**config.mk**
```make
export PLATFORM = asap7
export DESIGN_NAME = sprite_addr_gen
export DESIGN_NICKNAME = d
export VERILOG_FILES = /design/src/rtl/vga_pkg.sv /design/src/rtl/sprite_pos_reg.sv /design/src/rtl/sprite_addr_gen.sv
export SDC_FILE = /design/constraint.sdc
export NUM_CORES = 1
export LEC_CHECK = 0
export BUFFER_PORTS_ARGS = -buffer_cell BUFx2_ASAP7_75t_R
export CORE_UTILIZATION = 50
export CORNER = BC
export DETAILED_ROUTE_END_ITERATION = 10
export PLACE_DENSITY = 0.68
export RECOVER_POWER = 100
export SYNTH_ARGS = -nofsm -noshare
export SYNTH_HDL_FRONTEND = slang
export SYNTH_SLANG_ARGS = --single-unit
```
**constraint.sdc**
```tcl
# times in ps, capacitances in fF
create_clock -name vga_clk -period 470 [get_ports vga_clk]
set_input_delay 23.5 -clock vga_clk [delete_from_list [all_inputs] [get_ports vga_clk]]
set_output_delay 23.5 -clock vga_clk [all_outputs]
set_load 5 [all_outputs]
```
**src/rtl/vga_pkg.sv**
```systemverilog
// ----------------------------------------------------------------------------
// vga_pkg
// Shared VGA constants for the timing generator, the sprite fetch unit and the
// pixel mixer: active raster size, raster counter width and the colour type.
// ----------------------------------------------------------------------------
package vga_pkg;
    localparam int H_ACTIVE    = 640;
    localparam int V_ACTIVE    = 480;
    localparam int CNT_W       = 10;
    localparam int PIX_COLOR_W = 3;

    typedef logic [CNT_W-1:0]       count_t;
    typedef logic [PIX_COLOR_W-1:0] color_t;
endpackage

```
**src/rtl/sprite_pos_reg.sv**
```systemverilog
// ----------------------------------------------------------------------------
// sprite_pos_reg
// Double-buffered sprite origin. pos_load captures pos_x/pos_y into a shadow
// and marks it pending; the pending shadow becomes active at the frame commit
// cycle (hcount==0, vcount==V_ACTIVE) and pos_ack pulses once. The armed flag
// goes high at the first commit after reset and qualifies sprite output.
// Optional macro SPRITE_HFLIP_EN adds hflip, buffered alongside the position.
// Ports:
//   vga_clk, reset       pixel clock, synchronous active-high reset
//   hcount, vcount       raster position (used only to detect commit)
//   pos_x, pos_y         requested origin, pos_load 1-cycle capture strobe
//   hflip / act_flip_r   (SPRITE_HFLIP_EN) requested / active mirror flag
//   act_x_r, act_y_r     active origin
//   armed_r              high once a commit has been seen since reset
//   commit_s             combinational commit-cycle indicator
//   pos_ack              1-cycle pulse when a pending shadow goes active
// ----------------------------------------------------------------------------
module sprite_pos_reg
    import vga_pkg::*;
(
    input  logic             vga_clk,
    input  logic             reset,
    input  logic [CNT_W-1:0] hcount,
    input  logic [CNT_W-1:0] vcount,
    input  logic [CNT_W-1:0] pos_x,
    input  logic [CNT_W-1:0] pos_y,
    input  logic             pos_load,
`ifdef SPRITE_HFLIP_EN
    input  logic             hflip,
    output logic             act_flip_r,
`endif
    output logic [CNT_W-1:0] act_x_r,
    output logic [CNT_W-1:0] act_y_r,
    output logic             armed_r,
    output logic             commit_s,
    output logic             pos_ack
);

    logic [CNT_W-1:0] shadow_x_r;
    logic [CNT_W-1:0] shadow_y_r;
    logic             pending_r;
`ifdef SPRITE_HFLIP_EN
    logic             shadow_flip_r;
`endif

    // Commit happens at the first blanking line after the active area.
    assign commit_s = (hcount == {CNT_W{1'b0}}) && (vcount == CNT_W'(V_ACTIVE));

    // Shadow/active position registers and commit handshake.
    always_ff @(posedge vga_clk) begin
        if (reset) begin
            shadow_x_r <= {CNT_W{1'b0}};
            shadow_y_r <= {CNT_W{1'b0}};
            act_x_r    <= {CNT_W{1'b0}};
            act_y_r    <= {CNT_W{1'b0}};
            pending_r  <= 1'b0;
            armed_r    <= 1'b0;
            pos_ack    <= 1'b0;
`ifdef SPRITE_HFLIP_EN
            shadow_flip_r <= 1'b0;
            act_flip_r    <= 1'b0;
`endif
        end else begin
            pos_ack <= commit_s && pending_r;
            if (commit_s) begin
                armed_r <= 1'b1;
            end
            // The commit always takes the shadow as it stood before this edge,
            // so a load landing on the commit cycle waits for the next frame.
            if (commit_s && pending_r) begin
                act_x_r <= shadow_x_r;
                act_y_r <= shadow_y_r;
`ifdef SPRITE_HFLIP_EN
                act_flip_r <= shadow_flip_r;
`endif
            end
            if (pos_load) begin
                shadow_x_r <= pos_x;
                shadow_y_r <= pos_y;
                pending_r  <= 1'b1;
`ifdef SPRITE_HFLIP_EN
                shadow_flip_r <= hflip;
`endif
            end else if (commit_s) begin
                pending_r <= 1'b0;
            end
        end
    end

endmodule

```
**src/rtl/sprite_addr_gen.sv**
```systemverilog
// ----------------------------------------------------------------------------
// sprite_addr_gen
// Sprite fetch unit: from the raster position computes the sprite ROM address
// of the pixel under the beam at a movable, clipped origin, then qualifies the
// returned ROM colour with hit and colour-key transparency.
// Pipeline: raster at edge t -> rom_addr at t+1 -> pix_color/pix_valid at t+2.
// Optional macro SPRITE_HFLIP_EN adds the hflip input (horizontal mirror).
// Ports:
//   vga_clk, reset       pixel clock, synchronous active-high reset
//   hcount, vcount       raster position from the timing generator
//   pos_x, pos_y, pos_load  new origin and its capture strobe
//   hflip                (SPRITE_HFLIP_EN) mirror flag, captured with pos_load
//   pos_ack              pulse when a pending origin becomes active
//   rom_addr             registered sprite ROM address (holds when no hit)
//   rom_data             ROM data, one cycle after rom_addr
//   pix_color, pix_valid registered colour and opacity for the mixer
// ----------------------------------------------------------------------------
module sprite_addr_gen
    import vga_pkg::*;
#(
    parameter int               SPR_W      = 82,
    parameter int               SPR_H      = 123,
    parameter int               ADDR_W     = 14,
    parameter int               COLOR_W    = 3,
    parameter logic [COLOR_W-1:0] TRANSP_KEY = {COLOR_W{1'b0}}
) (
    input  logic               vga_clk,
    input  logic               reset,
    input  logic [CNT_W-1:0]   hcount,
    input  logic [CNT_W-1:0]   vcount,
    input  logic [CNT_W-1:0]   pos_x,
    input  logic [CNT_W-1:0]   pos_y,
    input  logic               pos_load,
`ifdef SPRITE_HFLIP_EN
    input  logic               hflip,
`endif
    output logic               pos_ack,
    output logic [ADDR_W-1:0]  rom_addr,
    input  logic [COLOR_W-1:0] rom_data,
    output logic [COLOR_W-1:0] pix_color,
    output logic               pix_valid
);

    localparam int EXT_W = CNT_W + 1;

    logic [CNT_W-1:0]  act_x_s;
    logic [CNT_W-1:0]  act_y_s;
    logic              armed_s;
    logic              commit_s;
    logic              act_flip_s;
    logic              col_hit_s;
    logic              row_hit_s;
    logic              hit_s;
    logic              line_end_s;
    logic [CNT_W-1:0]  col_s;
    logic [CNT_W-1:0]  off_s;
    logic [ADDR_W-1:0] addr_next_s;
    logic [ADDR_W-1:0] row_base_r;
    logic              hit_d1_r;
    logic              hit_d2_r;

    sprite_pos_reg u_pos (
        .vga_clk  (vga_clk),
        .reset    (reset),
        .hcount   (hcount),
        .vcount   (vcount),
        .pos_x    (pos_x),
        .pos_y    (pos_y),
        .pos_load (pos_load),
`ifdef SPRITE_HFLIP_EN
        .hflip    (hflip),
        .act_flip_r (act_flip_s),
`endif
        .act_x_r  (act_x_s),
        .act_y_r  (act_y_s),
        .armed_r  (armed_s),
        .commit_s (commit_s),
        .pos_ack  (pos_ack)
    );

`ifndef SPRITE_HFLIP_EN
    assign act_flip_s = 1'b0;
`endif

    // Hit test and address arithmetic; one extra bit keeps origin+size from wrapping.
    always_comb begin
        col_hit_s = ({1'b0, hcount} >= {1'b0, act_x_s})
                 && ({1'b0, hcount} <  ({1'b0, act_x_s} + EXT_W'(SPR_W)))
                 && ({1'b0, hcount} <  EXT_W'(H_ACTIVE));
        row_hit_s = ({1'b0, vcount} >= {1'b0, act_y_s})
                 && ({1'b0, vcount} <  ({1'b0, act_y_s} + EXT_W'(SPR_H)))
                 && ({1'b0, vcount} <  EXT_W'(V_ACTIVE));
        hit_s      = col_hit_s && row_hit_s;
        line_end_s = (hcount == CNT_W'(H_ACTIVE));
        col_s      = hcount - act_x_s;
        if (act_flip_s) begin
            off_s = CNT_W'(SPR_W - 1) - col_s;
        end else begin
            off_s = col_s;
        end
        addr_next_s = row_base_r + ADDR_W'(off_s);
    end

    // Row base accumulator, address register and two-stage output pipeline.
    always_ff @(posedge vga_clk) begin
        if (reset) begin
            row_base_r <= {ADDR_W{1'b0}};
            rom_addr   <= {ADDR_W{1'b0}};
            hit_d1_r   <= 1'b0;
            hit_d2_r   <= 1'b0;
            pix_valid  <= 1'b0;
            pix_color  <= {COLOR_W{1'b0}};
        end else begin
            // Row base steps by one sprite row at the first blanking column of
            // every line the sprite covered, replacing a row*SPR_W multiply.
            if (commit_s) begin
                row_base_r <= {ADDR_W{1'b0}};
            end else if (line_end_s && row_hit_s) begin
                row_base_r <= row_base_r + ADDR_W'(SPR_W);
            end
            if (hit_s) begin
                rom_addr <= addr_next_s;
            end
            hit_d1_r <= hit_s && armed_s;
            hit_d2_r <= hit_d1_r;
            if (hit_d2_r && (rom_data != TRANSP_KEY)) begin
                pix_valid <= 1'b1;
                pix_color <= rom_data;
            end else begin
                pix_valid <= 1'b0;
                pix_color <= {COLOR_W{1'b0}};
            end
        end
    end

endmodule

```
==> results of run 1 <==
layout make-up:
cell class	instances	area share
Clock buffer	12	0.02246
Sequential cell	76	0.2606
Multi-Input combinational cell	430	0.5648
Tap cell	90	0.03086
Timing Repair Buffer	95	0.08145
Inverter	68	0.03498
Clock inverter	4	0.004801
power breakdown:
| part | leakage, nW | internal, mW | switching [mW] |
|---|---|---|---|
| registers | 12.4 | 0.247 | 0.00412 |
| clock network | 2.01 | 0.114 | 0.0992 |
| logic | 43.6 | 0.0424 | 0.0363 |
| total | 58.1 | 0.403 | 0.140 |
sequential cells by signal (all words and copies together) (netlist names):
name              flops
rom_addr             14
row_base_r           13
u_pos.act_x_r        10
u_pos.act_y_r        10
u_pos.shadow_x_r     10
u_pos.shadow_y_r     10
pix_color             3
hit_d1_r              1
hit_d2_r              1
pix_valid             1
u_pos.armed_r         1
u_pos.pending_r       1
u_pos.pos_ack         1
cells in the mapped netlist, types with 2 or more instances:
library cell	instances
INVx1	68
XNOR2x2	34
OAI21x1	11
OR4x1	7
AO221x1	8
AND5x1	6
AND3x1	19
BUFx3	5
AO22x1	7
XOR2x2	10
OA211x2	64
AND2x2	39
OA21x2	16
FAx1	4
OAI22x1	3
BUFx2	32
OR3x1	20
AOI21x1	4
DFFHQNx1	76
AO31x2	2
AOI211x1	2
OA22x2	5
MAJx2	12
AO21x1	27
AO32x1	7
NOR2x1	14
NAND3x1	2
OR2x2	23
OR5x1	7
NAND2x1	60
OA31x2	4
AND4x1	5
stage by stage:
stage | cell area [sq um] | total power, mW | util | instances
after global routing | 85.03 | 0.5576 | 0.5684 | 775
final | 85.03 | 0.5431 | 0.5684 | 775
after floorplan | 76.21 | 0.3186 | - | 613
after detailed placement | 80.55 | 0.3341 | 0.5385 | 729
after global placement | 80.55 | 0.3331 | 0.5385 | 729
after CTS | 85.06 | 0.5458 | 0.5686 | 775
worst reg2reg max path: stages, from the launching register on:
cell and delay [ps]:
DFFHQNx1 62, INVx1 22, FAx1 30, XOR2x2 33, XNOR2x2 23, FAx1 20
OR5x1 31, OA211x2 27, AO31x2 18, MAJx2 22, AO221x1 22, OA211x2 27
AO21x1 26, AND5x1 24, AO221x1 22
cell families after synthesis:
kind of cell	Yosys count	share of synthesized area
flops	76	0.2908
xor+xnor	44	0.09260
fa+ha+maj	16	0.03138
buf+inv	107	0.07882
compound gates	167	0.2638
simple gates	203	0.2426
path summary, 6_finish.rpt:
check	to	slack (ps)	cells after the start
worst min register to register	hit_d2_r$_SDFF_PP0_	32	1
worst max register to register	rom_addr[13]$_SDFFE_PP0P_	62	14
worst min-delay path	u_pos.shadow_y_r[1]$_SDFFE_PP0P_	4	3
worst max-delay path	rom_addr[13]$_SDFFE_PP0P_	62	14
layer usage:
layer,part of all wire,track usage
M2,0.41,0.1897
M3,0.47,0.1601
M4,0.070,0.02836
M5,0.046,0.03491
M6,0,0
M7,0,0
==> metrics.md, run 1 <==
| Metric | Value |
|---|---|
| Status | `completed` |
| Synth top area share | `0.2908` |
| CTS sink count | `76` |
| RSZ-0062 raised after global routing | `no` |
| Antenna Cells | `0` |
| Clock latency at the later pin of the worst-skew pair | `slightly below 50 ps` |
| Ports | `65` |
| Avg WL per Cell | `1.810 um` |
| Worst setup SP type | `flip-flop` |
| Placer Congestion | `0.5291` |
| Synth Cell Area | `between 70 and 80 sq um` |
| Final period util | `0.8677` |
| Crit path max fanout | `9` |
| Via density | `7.089` |
| Pwr Density | `6387 mW/mm^2` |
| Clock skew | `3.626 ps` |
| Root buffer cell | `BUFx4` |
| Hold Fails Final Rpt | `0` |
| Hold_sp | `pos_y[1]` |
| First-pass GRT wire length | `around 2.3 mm` |
| Die Y | `between 10 and 15 um` |
| Setup_tns | `0 ps` |
| GRT Util Overall | `0.08440` |
| Crit Path Category | `flip-flop to flip-flop` |
| CTS max path bufs | `2` |
| Post-CTS resize count | `0` |
| Register Area | `22.16 sq um` |
| Htree depth | `3` |
| Starting Density | `0.5095` |
| Synthesized Nets | `between 600 and 700` |
| Slew Viols, Final | `0` |
| Sequential-to-total area share from yosys stat | `0.2908` |
| Area of the multi-input gates | `48.03 sq um` |
| Crit. Startpoint | `u_pos.act_x_r[1]$_SDFFE_PP0P_` |
| Layout fillers | `792` |
| Initial drt markers | `165` |
| Vias in the first global route | `5,163` |
| M4 WL | `approximately 98 um` |
| Mean Syn Cell Area | `0.1243 sq um` |
| Slowest cell on crit path | `DFFHQNx1` |
| Hold_buf cts | `30` |
| Setup violations, final | `0` |
| FF+latch count, synth | `between 70 and 80` |
| Min cycle time layout | `407.8 ps` |
| Place WS | `roughly 64 ps` |
| Detailed-route via count | `5,494` |
| Synth warn | `1` |
| Remaining DRCs | `0` |
| Cell Chain, Critical Path | `INVx1 > FAx1 > XOR2x2 > XNOR2x2 > FAx1 > OR5x1 > OA211x2 > AO31x2 > MAJx2 > AO221x1 > OA211x2 > AO21x1 > AND5x1 > AO221x1` |
| Global route total overflow | `0` |
| Leading area contributor after synthesis | `DFFHQNx1` |
| Post-synth top flop | `DFFHQNx1` |
| Cells after Synth | `about 610` |
| Pin count of the biggest net entering global routing | `between 50 and 60` |
| Worst min path class | `input port to flip-flop` |
| Nets@finish | `730` |
| DIE AREA | `just over 200 sq um` |
| TritonCTS clock tree | `done` |
| Worst vdd ir | `around 2.7 mV` |
| Routed length on M2 | `about 580 um` |
| Worst R2R Start | `u_pos.act_x_r[1]$_SDFFE_PP0P_` |
| Clk slew on worst S/H paths | `20 ps` |
| Final HPWL DP | `approximately 1.1 mm` |
| Slew HR | `0.2329` |
| Slew @ Worst Pin | `245.5 ps` |
| Netlist cell types | `42` |
| Post-route setup slack | `62.17 ps` |
| Most frequent cells in the layout | `BUFx2, DFFHQNx1, INVx1` |
| Number of setup buffers added after CTS | `0` |
| Routed WL | `1.403 mm` |
| Final ANT Viol Nets | `0` |
| Site row count | `between 40 and 50` |
| Max cap viols | `0` |
| P_leak | `between 50 and 60 nW` |
| CP required | `about 520 ps` |
| FMAX | `~2500 MHz` |
| Slowest Stage Delay on Critical Path | `62 ps` |
| Crit path arrival time | `~460 ps` |
| IO Port Bufs | `64` |
| Hold_ws | `~3.6 ps` |
| Top cells by area, synth | `DFFHQNx1, OA211x2, XNOR2x2, NAND2x1, AND2x2` |
| Core Area | `between 100 and 150 sq um` |
| Share of cells above drive strength 1 | `0.4759` |
| CP bufs+invs | `1` |
| Most common cell after layout, fill and taps aside | `BUFx2` |
| Die width | `14.35 um` |
| CTS Buf Count | `9` |
| Worst Setup End Kind | `flip-flop` |
| Top cell family by delay on the critical path | `compound AO/OA/AOI/OAI gates` |
| Synthesis-to-layout area growth | `11.57%` |
| First drt pass iteration count | `4` |
| M3 wire length | `about 660 um` |
| Post-synth ARST share | `0` |
No activity file was read; power rests on OpenSTA's default activity.
==> run 2: changes to the inputs <==
BUFFER_PORTS_ARGS = not set   (was -buffer_cell BUFx2_ASAP7_75t_R)
DONT_BUFFER_PORTS = 1   (was not set)
PLACE_DENSITY = 0.65   (was 0.68)
==> metrics.md, run 2 (same netlist as run 1, synthesis figures left out) <==
| Metric | Value |
|---|---|
| Status | `completed (unchanged)` |
| Slew HR | `0.2414 (was 0.2329)` |
| Routed WL | `1.418 mm (was 1.403 mm)` |
| DP Area | `75.80 sq um (was 80.55 sq um)` |
| Hold_buf cts | `60 (was 30)` |
| Crit. Startpoint | `u_pos.act_x_r[1]$_SDFFE_PP0P_ (unchanged)` |
| Min cycle time layout | `411.9 ps (was 407.8 ps)` |
| Hold Fails Final Rpt | `0 (unchanged)` |
| RSZ-0062 raised after global routing | `no (unchanged)` |
| Worst vdd ir | `2.277 mV (was 2.664 mV)` |
| Slowest Stage Delay on Critical Path | `63 ps (was 62 ps)` |
| Nets@finish | `695 (was 730)` |
| Remaining DRCs | `0 (unchanged)` |
| Layout fillers | `805 (was 792)` |
| Place WS | `62.99 ps (was 63.70 ps)` |
| First-pass GRT wire length | `2.311 mm (was 2.297 mm)` |
| Post-route cell area | `82.33 sq um (was 85.03 sq um)` |
| Max cap viols | `0 (unchanged)` |
| Final HPWL DP | `1.061 mm (was 1.084 mm)` |
| Setup violations, final | `0 (unchanged)` |
| Most frequent cells in the layout | `DFFHQNx1, INVx1, OA211x2 (was BUFx2, DFFHQNx1, INVx1)` |
| Regs by FF count | `rom_addr (14), row_base_r (13) (unchanged)` |
| CTS sink count | `76 (unchanged)` |
| Global route total overflow | `0 (unchanged)` |
| Final ANT Viol Nets | `0 (unchanged)` |
| Worst setup SP type | `flip-flop (unchanged)` |
| CTS Buf Count | `9 (unchanged)` |
| Antenna Cells | `0 (unchanged)` |
| Hold_sp | `pos_x[1] (was pos_y[1])` |
| Initial drt markers | `111 (was 165)` |
| Starting Density | `0.5095 (unchanged)` |
| DIE AREA | `205.8 sq um (unchanged)` |
| Clk slew on worst S/H paths | `19 ps (was 20 ps)` |
| Post-CTS resize count | `0 (unchanged)` |
| Die width | `14.35 um (unchanged)` |
| CTS max path bufs | `2 (unchanged)` |
| Share of cells above drive strength 1 | `0.4477 (was 0.4759)` |
| Top reg by flops | `rom_addr (unchanged)` |
| Worst R2R Start | `u_pos.act_x_r[1]$_SDFFE_PP0P_ (unchanged)` |
| Pwr Density | `6338 mW/mm^2 (was 6387 mW/mm^2)` |
| Most common cell after layout, fill and taps aside | `DFFHQNx1 (was BUFx2)` |
| Synthesis-to-layout area growth | `8.035% (was 11.57%)` |
| Core Area | `149.6 sq um (unchanged)` |
| M4 WL | `124 um (was 98 um)` |
| Clock latency at the later pin of the worst-skew pair | `49 ps (about the same)` |
| Area of the multi-input gates | `48.03 sq um (unchanged)` |
| Avg WL per Cell | `1.916 um (was 1.810 um)` |
| Cell Chain, Critical Path | `INVx1 > FAx1 > XOR2x2 > XNOR2x2 > FAx1 > OR5x1 > OA211x2 > AO31x2 > MAJx2 > AO221x1 > OA211x2 > AO21x1 > NAND2x1 > AO221x1 (was INVx1 > FAx1 > XOR2x2 > XNOR2x2 > FAx1 > OR5x1 > OA211x2 > AO31x2 > MAJx2 > AO221x1 > OA211x2 > AO21x1 > AND5x1 > AO221x1)` |
| TritonCTS clock tree | `done (unchanged)` |
| R2R Setup Slk | `58 ps (was 62 ps)` |
| Worst Setup End Kind | `flip-flop (unchanged)` |
| Ports | `65 (unchanged)` |
| Slew Viols, Final | `0 (unchanged)` |
| Critical R2R Capture | `rom_addr[13]$_SDFFE_PP0P_ (unchanged)` |
| Setup_tns | `0 ps (unchanged)` |
| Root buffer cell | `BUFx4 (unchanged)` |
| GRT Util Overall | `0.08431 (was 0.08440)` |
| IO Port Bufs | `0 (was 64)` |
| Clock skew | `3.348 ps (was 3.626 ps)` |
| Slew @ Worst Pin | `242.8 ps (was 245.5 ps)` |
| Pin count of the biggest net entering global routing | `59 (unchanged)` |
| CP required | `510 ps (was 519 ps)` |
| Register Area | `22.16 sq um (unchanged)` |
| Hold depth | `3 (unchanged)` |
| Slowest cell on crit path | `DFFHQNx1 (unchanged)` |
| Crit path max fanout | `9 (unchanged)` |
| Number of flip-flops in the largest register | `14 (unchanged)` |
| Detailed-route via count | `5,384 (was 5,494)` |
| P_leak | `56.20 nW (was 58.06 nW)` |
| Post-route setup slack | `58.14 ps (was 62.17 ps)` |
| Worst Reg-to-Reg Cells | `14 (unchanged)` |
| Crit path arrival time | `452 ps (was 456 ps)` |
| Routed length on M2 | `578 um (was 582 um)` |
| Vias in the first global route | `5,040 (was 5,163)` |
| Number of setup buffers added after CTS | `0 (unchanged)` |
| Worst Hold End | `u_pos.shadow_x_r[1]$_SDFFE_PP0P_ (was u_pos.shadow_y_r[1]$_SDFFE_PP0P_)` |
| Final period util | `0.8763 (was 0.8677)` |
| M3 wire length | `654 um (was 657 um)` |
| Placer Congestion | `0.5596 (was 0.5291)` |
| Final design utilization | `0.5504 (was 0.5684)` |
| Htree depth | `3 (unchanged)` |
| Die Y | `14.35 um (unchanged)` |
| Crit Path Category | `flip-flop to flip-flop (unchanged)` |
| Worst min path class | `input port to flip-flop (unchanged)` |
| FMAX | `2428 MHz (was 2452 MHz)` |
| First drt pass iteration count | `4 (unchanged)` |
| Site row count | `45 (unchanged)` |
| Via density | `7.276 (was 7.089)` |
[run 2: changes by cell type in the layout (fill, tap and decap cells not counted), sizes merged]
cell	delta
INV	-1
BUF	-34
[run 2: area by class of cell]
type,instances,share of cell area
multi-input cells,430,0.5833
clock inverters,3,0.003365
inverters,68,0.03613
flip-flops and latches,76,0.2692
repair buffers,60,0.05313
clock buffers,13,0.02302
well taps,90,0.03188
[run 2: worst max path at each step]
stage                                           end  slack [ps]  cells past startpoint
after floorplan           rom_addr[13]$_SDFFE_PP0P_          81                     15
after global placement    rom_addr[13]$_SDFFE_PP0P_          68                     14
after detailed placement  rom_addr[13]$_SDFFE_PP0P_          63                     14
after CTS                 rom_addr[13]$_SDFFE_PP0P_          65                     14
after global routing      rom_addr[13]$_SDFFE_PP0P_          46                     14
final                     rom_addr[13]$_SDFFE_PP0P_          58                     14
[run 2: where the power goes]
part / switching (mW) / internal (mW)
clock network: 0.0920 / 0.110
logic: 0.0288 / 0.0401
registers: 0.00398 / 0.247
total: 0.125 / 0.397
[run 2: worst max-delay path, delay by kind of cell (launching register included)]
| family | cells | cell delay (ps) |
|---|---|---|
| xor+xnor | 2 | 56 |
| compound gates | 6 | 142 |
| flops | 1 | 63 |
| fa+ha+maj | 3 | 73 |
| buf+inv | 1 | 21 |
| simple gates | 2 | 46 |
[run 2: metal layers]
| metal | vias to the layer above | global-route usage | share of wire |
|---|---|---|---|
| M7 | - | 0 | 0 |
| M6 | 0 | 0 | 0 |
| M5 | 0 | 0.03074 | 0.042 |
| M4 | 44 | 0.03121 | 0.087 |
| M3 | 256 | 0.1605 | 0.46 |
| M2 | 2879 | 0.1898 | 0.41 |
| M1 | 2205 | - | - |
[run 2: through the flow]
stage / hold WS, ps / total power [mW] / instances
4_1_cts: 3.671 / 0.5229 / 740
6_report: 5.427 / 0.5218 / 740
5_1_grt: 2.620 / 0.5334 / 740
3_5_place_dp: 19.31 / 0.3180 / 664
2_1_floorplan: 26.45 / 0.3186 / 613
3_3_place_gp: 18.91 / 0.3174 / 664
==> run 3: changes to the inputs <==
RECOVER_POWER = 50   (was 100)
==> metrics.md, run 3 (same netlist as run 1, synthesis figures left out) <==
| Metric | Value |
|---|---|
| Status | `completed (unchanged)` |
| Top reg by flops | `rom_addr (unchanged)` |
| Switching pwr | `0.1248 mW (about the same)` |
| Flop pwr share | `0.482 (about the same)` |
| Placer Congestion | `0.5596 (unchanged)` |
| Regs by FF count | `rom_addr (14), row_base_r (13) (unchanged)` |
| Pwr Density | `6337 mW/mm^2 (was 6338 mW/mm^2)` |
| Hold_sp | `pos_x[1] (unchanged)` |
| Max cap viols | `0 (unchanged)` |
| Initial drt markers | `111 (unchanged)` |
| Switching part of the total | `0.2391 (about the same)` |
| Final HPWL DP | `1.061 mm (unchanged)` |
| FMAX | `2458 MHz (was 2428 MHz)` |
| Slew HR | `0.2414 (about the same)` |
| Worst Setup End Kind | `flip-flop (unchanged)` |
| Core Area | `149.6 sq um (unchanged)` |
| Global route total overflow | `0 (unchanged)` |
| Min cycle time layout | `406.8 ps (was 411.9 ps)` |
| Hold depth | `3 (unchanged)` |
| Worst setup SP type | `flip-flop (unchanged)` |
| Nets@finish | `695 (unchanged)` |
| Worst min path class | `input port to flip-flop (unchanged)` |
| Slowest cell on crit path | `DFFHQNx1 (unchanged)` |
| IO Port Bufs | `0 (unchanged)` |
| Power, Total | `0.5218 mW (unchanged)` |
| Most common cell after layout, fill and taps aside | `DFFHQNx1 (unchanged)` |
| Cell Chain, Critical Path | `INVx1 > FAx1 > XOR2x2 > XNOR2x2 > FAx1 > OR5x1 > OA211x2 > AO31x2 > MAJx2 > AO221x1 > OA211x2 > AO21x2 > NAND2x1 > AO221x1 (was INVx1 > FAx1 > XOR2x2 > XNOR2x2 > FAx1 > OR5x1 > OA211x2 > AO31x2 > MAJx2 > AO221x1 > OA211x2 > AO21x1 > NAND2x1 > AO221x1)` |
| Share of cells above drive strength 1 | `0.4492 (was 0.4477)` |
| Ports | `65 (unchanged)` |
| Die Y | `14.35 um (unchanged)` |
| CP bufs+invs | `1 (unchanged)` |
| Hold Fails Final Rpt | `0 (unchanged)` |
| First drt pass iteration count | `4 (unchanged)` |
| Detailed-route via count | `5,384 (unchanged)` |
| Clk slew on worst S/H paths | `19 ps (about the same)` |
| Clock skew | `3.348 ps (unchanged)` |
| Vias in the first global route | `5,040 (unchanged)` |
| P_leak | `56.22 nW (was 56.20 nW)` |
| CP required | `510 ps (about the same)` |
| Worst Hold End | `u_pos.shadow_x_r[1]$_SDFFE_PP0P_ (unchanged)` |
| Via density | `7.276 (unchanged)` |
| CTS sink count | `76 (unchanged)` |
| Site row count | `45 (unchanged)` |
| Root buffer cell | `BUFx4 (unchanged)` |
| Most frequent cells in the layout | `DFFHQNx1, INVx1, OA211x2 (unchanged)` |
| Pint | `0.3970 mW (unchanged)` |
| Post-CTS resize count | `0 (unchanged)` |
| Crit path max fanout | `9 (unchanged)` |
| Critical R2R Capture | `rom_addr[13]$_SDFFE_PP0P_ (unchanged)` |
| Comb power frac | `0.132 (about the same)` |
| CTS max path bufs | `2 (unchanged)` |
| Slew Viols, Final | `0 (unchanged)` |
| Clock latency at the later pin of the worst-skew pair | `49 ps (about the same)` |
| Slew @ Worst Pin | `242.8 ps (about the same)` |
| Routed WL | `1.418 mm (unchanged)` |
| DIE AREA | `205.8 sq um (unchanged)` |
| Top cell family by delay on the critical path | `compound AO/OA/AOI/OAI gates (unchanged)` |
| TritonCTS clock tree | `done (unchanged)` |
| Htree depth | `3 (unchanged)` |
| First-pass GRT wire length | `2.311 mm (unchanged)` |
| Final ANT Viol Nets | `0 (unchanged)` |
| Starting Density | `0.5095 (unchanged)` |
| Antenna Cells | `0 (unchanged)` |
| Pin count of the biggest net entering global routing | `59 (unchanged)` |
| RSZ-0062 raised after global routing | `no (unchanged)` |
| Remaining DRCs | `0 (unchanged)` |
| Crit Path Category | `flip-flop to flip-flop (unchanged)` |
| Setup violations, final | `0 (unchanged)` |
| Worst R2R Start | `u_pos.act_x_r[1]$_SDFFE_PP0P_ (unchanged)` |
| Synthesis-to-layout area growth | `8.054% (was 8.035%)` |
| Worst Reg-to-Reg Cells | `14 (unchanged)` |
| Number of flip-flops in the largest register | `14 (unchanged)` |
| Worst vdd ir | `2.277 mV (unchanged)` |
| GRT Util Overall | `0.08431 (unchanged)` |
| Avg WL per Cell | `1.916 um (unchanged)` |
| Setup_tns | `0 ps (unchanged)` |
| Die width | `14.35 um (unchanged)` |
| CTS Buf Count | `9 (unchanged)` |
| Slowest Stage Delay on Critical Path | `63 ps (about the same)` |
| Final period util | `0.8656 (was 0.8763)` |
| R2R Setup Slk | `63 ps (was 58 ps)` |
| Clk pwr share | `0.386 (about the same)` |
| Crit path arrival time | `447 ps (was 452 ps)` |
## run 3: cell types whose count changed in the layout (fill, tap and decap cells not counted)
cell,delta
AO21x1,-1
AO21x2,+1
## run 3: worst min-delay path, stage by stage
cell and delay (ps):
BUFx2 10, OA211x2 20, BUFx2 13
## run 3: worst max-delay path by stage
stage,to,cells after the start,startpoint,slack (ps)
after floorplan,rom_addr[13]$_SDFFE_PP0P_,15,u_pos.act_x_r[1]$_SDFFE_PP0P_,81
after global placement,rom_addr[13]$_SDFFE_PP0P_,14,u_pos.act_x_r[1]$_SDFFE_PP0P_,68
after detailed placement,rom_addr[13]$_SDFFE_PP0P_,14,u_pos.act_x_r[1]$_SDFFE_PP0P_,63
after CTS,rom_addr[13]$_SDFFE_PP0P_,14,u_pos.act_x_r[1]$_SDFFE_PP0P_,65
after global routing,rom_addr[13]$_SDFFE_PP0P_,14,u_pos.act_x_r[1]$_SDFFE_PP0P_,52
final,rom_addr[13]$_SDFFE_PP0P_,14,u_pos.act_x_r[1]$_SDFFE_PP0P_,63
## run 3: layout make-up
cell class / instances / area, sq um
fill: 807 / 67.24
multi-input combinational: 430 / 48.04
sequential: 76 / 22.16
timing repair buffer: 60 / 4.374
inverter: 68 / 2.974
tap: 90 / 2.624
clock buffer: 13 / 1.895
clock inverter: 3 / 0.2770
## run 3: per-stage QoR
step / std cells / hold slack [ps] / instance area, sq um / worst slack [ps] / util
after floorplan: 613 / 26.45 / 76.21 / 80.81 / -
after global placement: 664 / 18.91 / 75.80 / 67.86 / 0.5067
after detailed placement: 664 / 19.31 / 75.80 / 62.99 / 0.5067
after CTS: 740 / 3.671 / 82.35 / 65.49 / 0.5505
after global routing: 740 / 2.620 / 82.35 / 51.93 / 0.5505
final: 740 / 5.427 / 82.35 / 63.17 / 0.5505
## run 3: repair_timing
action	in CTS	in global routing
hold buffers	60	0
setup buffers	0	0
endpoints found under the hold margin	29	0
## run 3: per-layer routing
metal | vias to the layer above | global-route usage | wire length [um]
M5 | 0 | 0.03074 | 60
M3 | 256 | 0.1605 | 654
M2 | 2879 | 0.1898 | 578
M4 | 44 | 0.03121 | 124
M7 | - | 0 | 0
M1 | 2205 | - | -
M6 | 0 | 0 | 0
## run 3: power by group through the flow
stage / combinational, mW / sequential (mW) / clock (mW)
finish: 0.0689 / 0.251 / 0.202
global route: 0.0719 / 0.251 / 0.210
CTS: 0.0687 / 0.251 / 0.203
detailed placement: 0.0574 / 0.261 / 0
global placement: 0.0568 / 0.261 / 0
floorplan: 0.0583 / 0.260 / 0
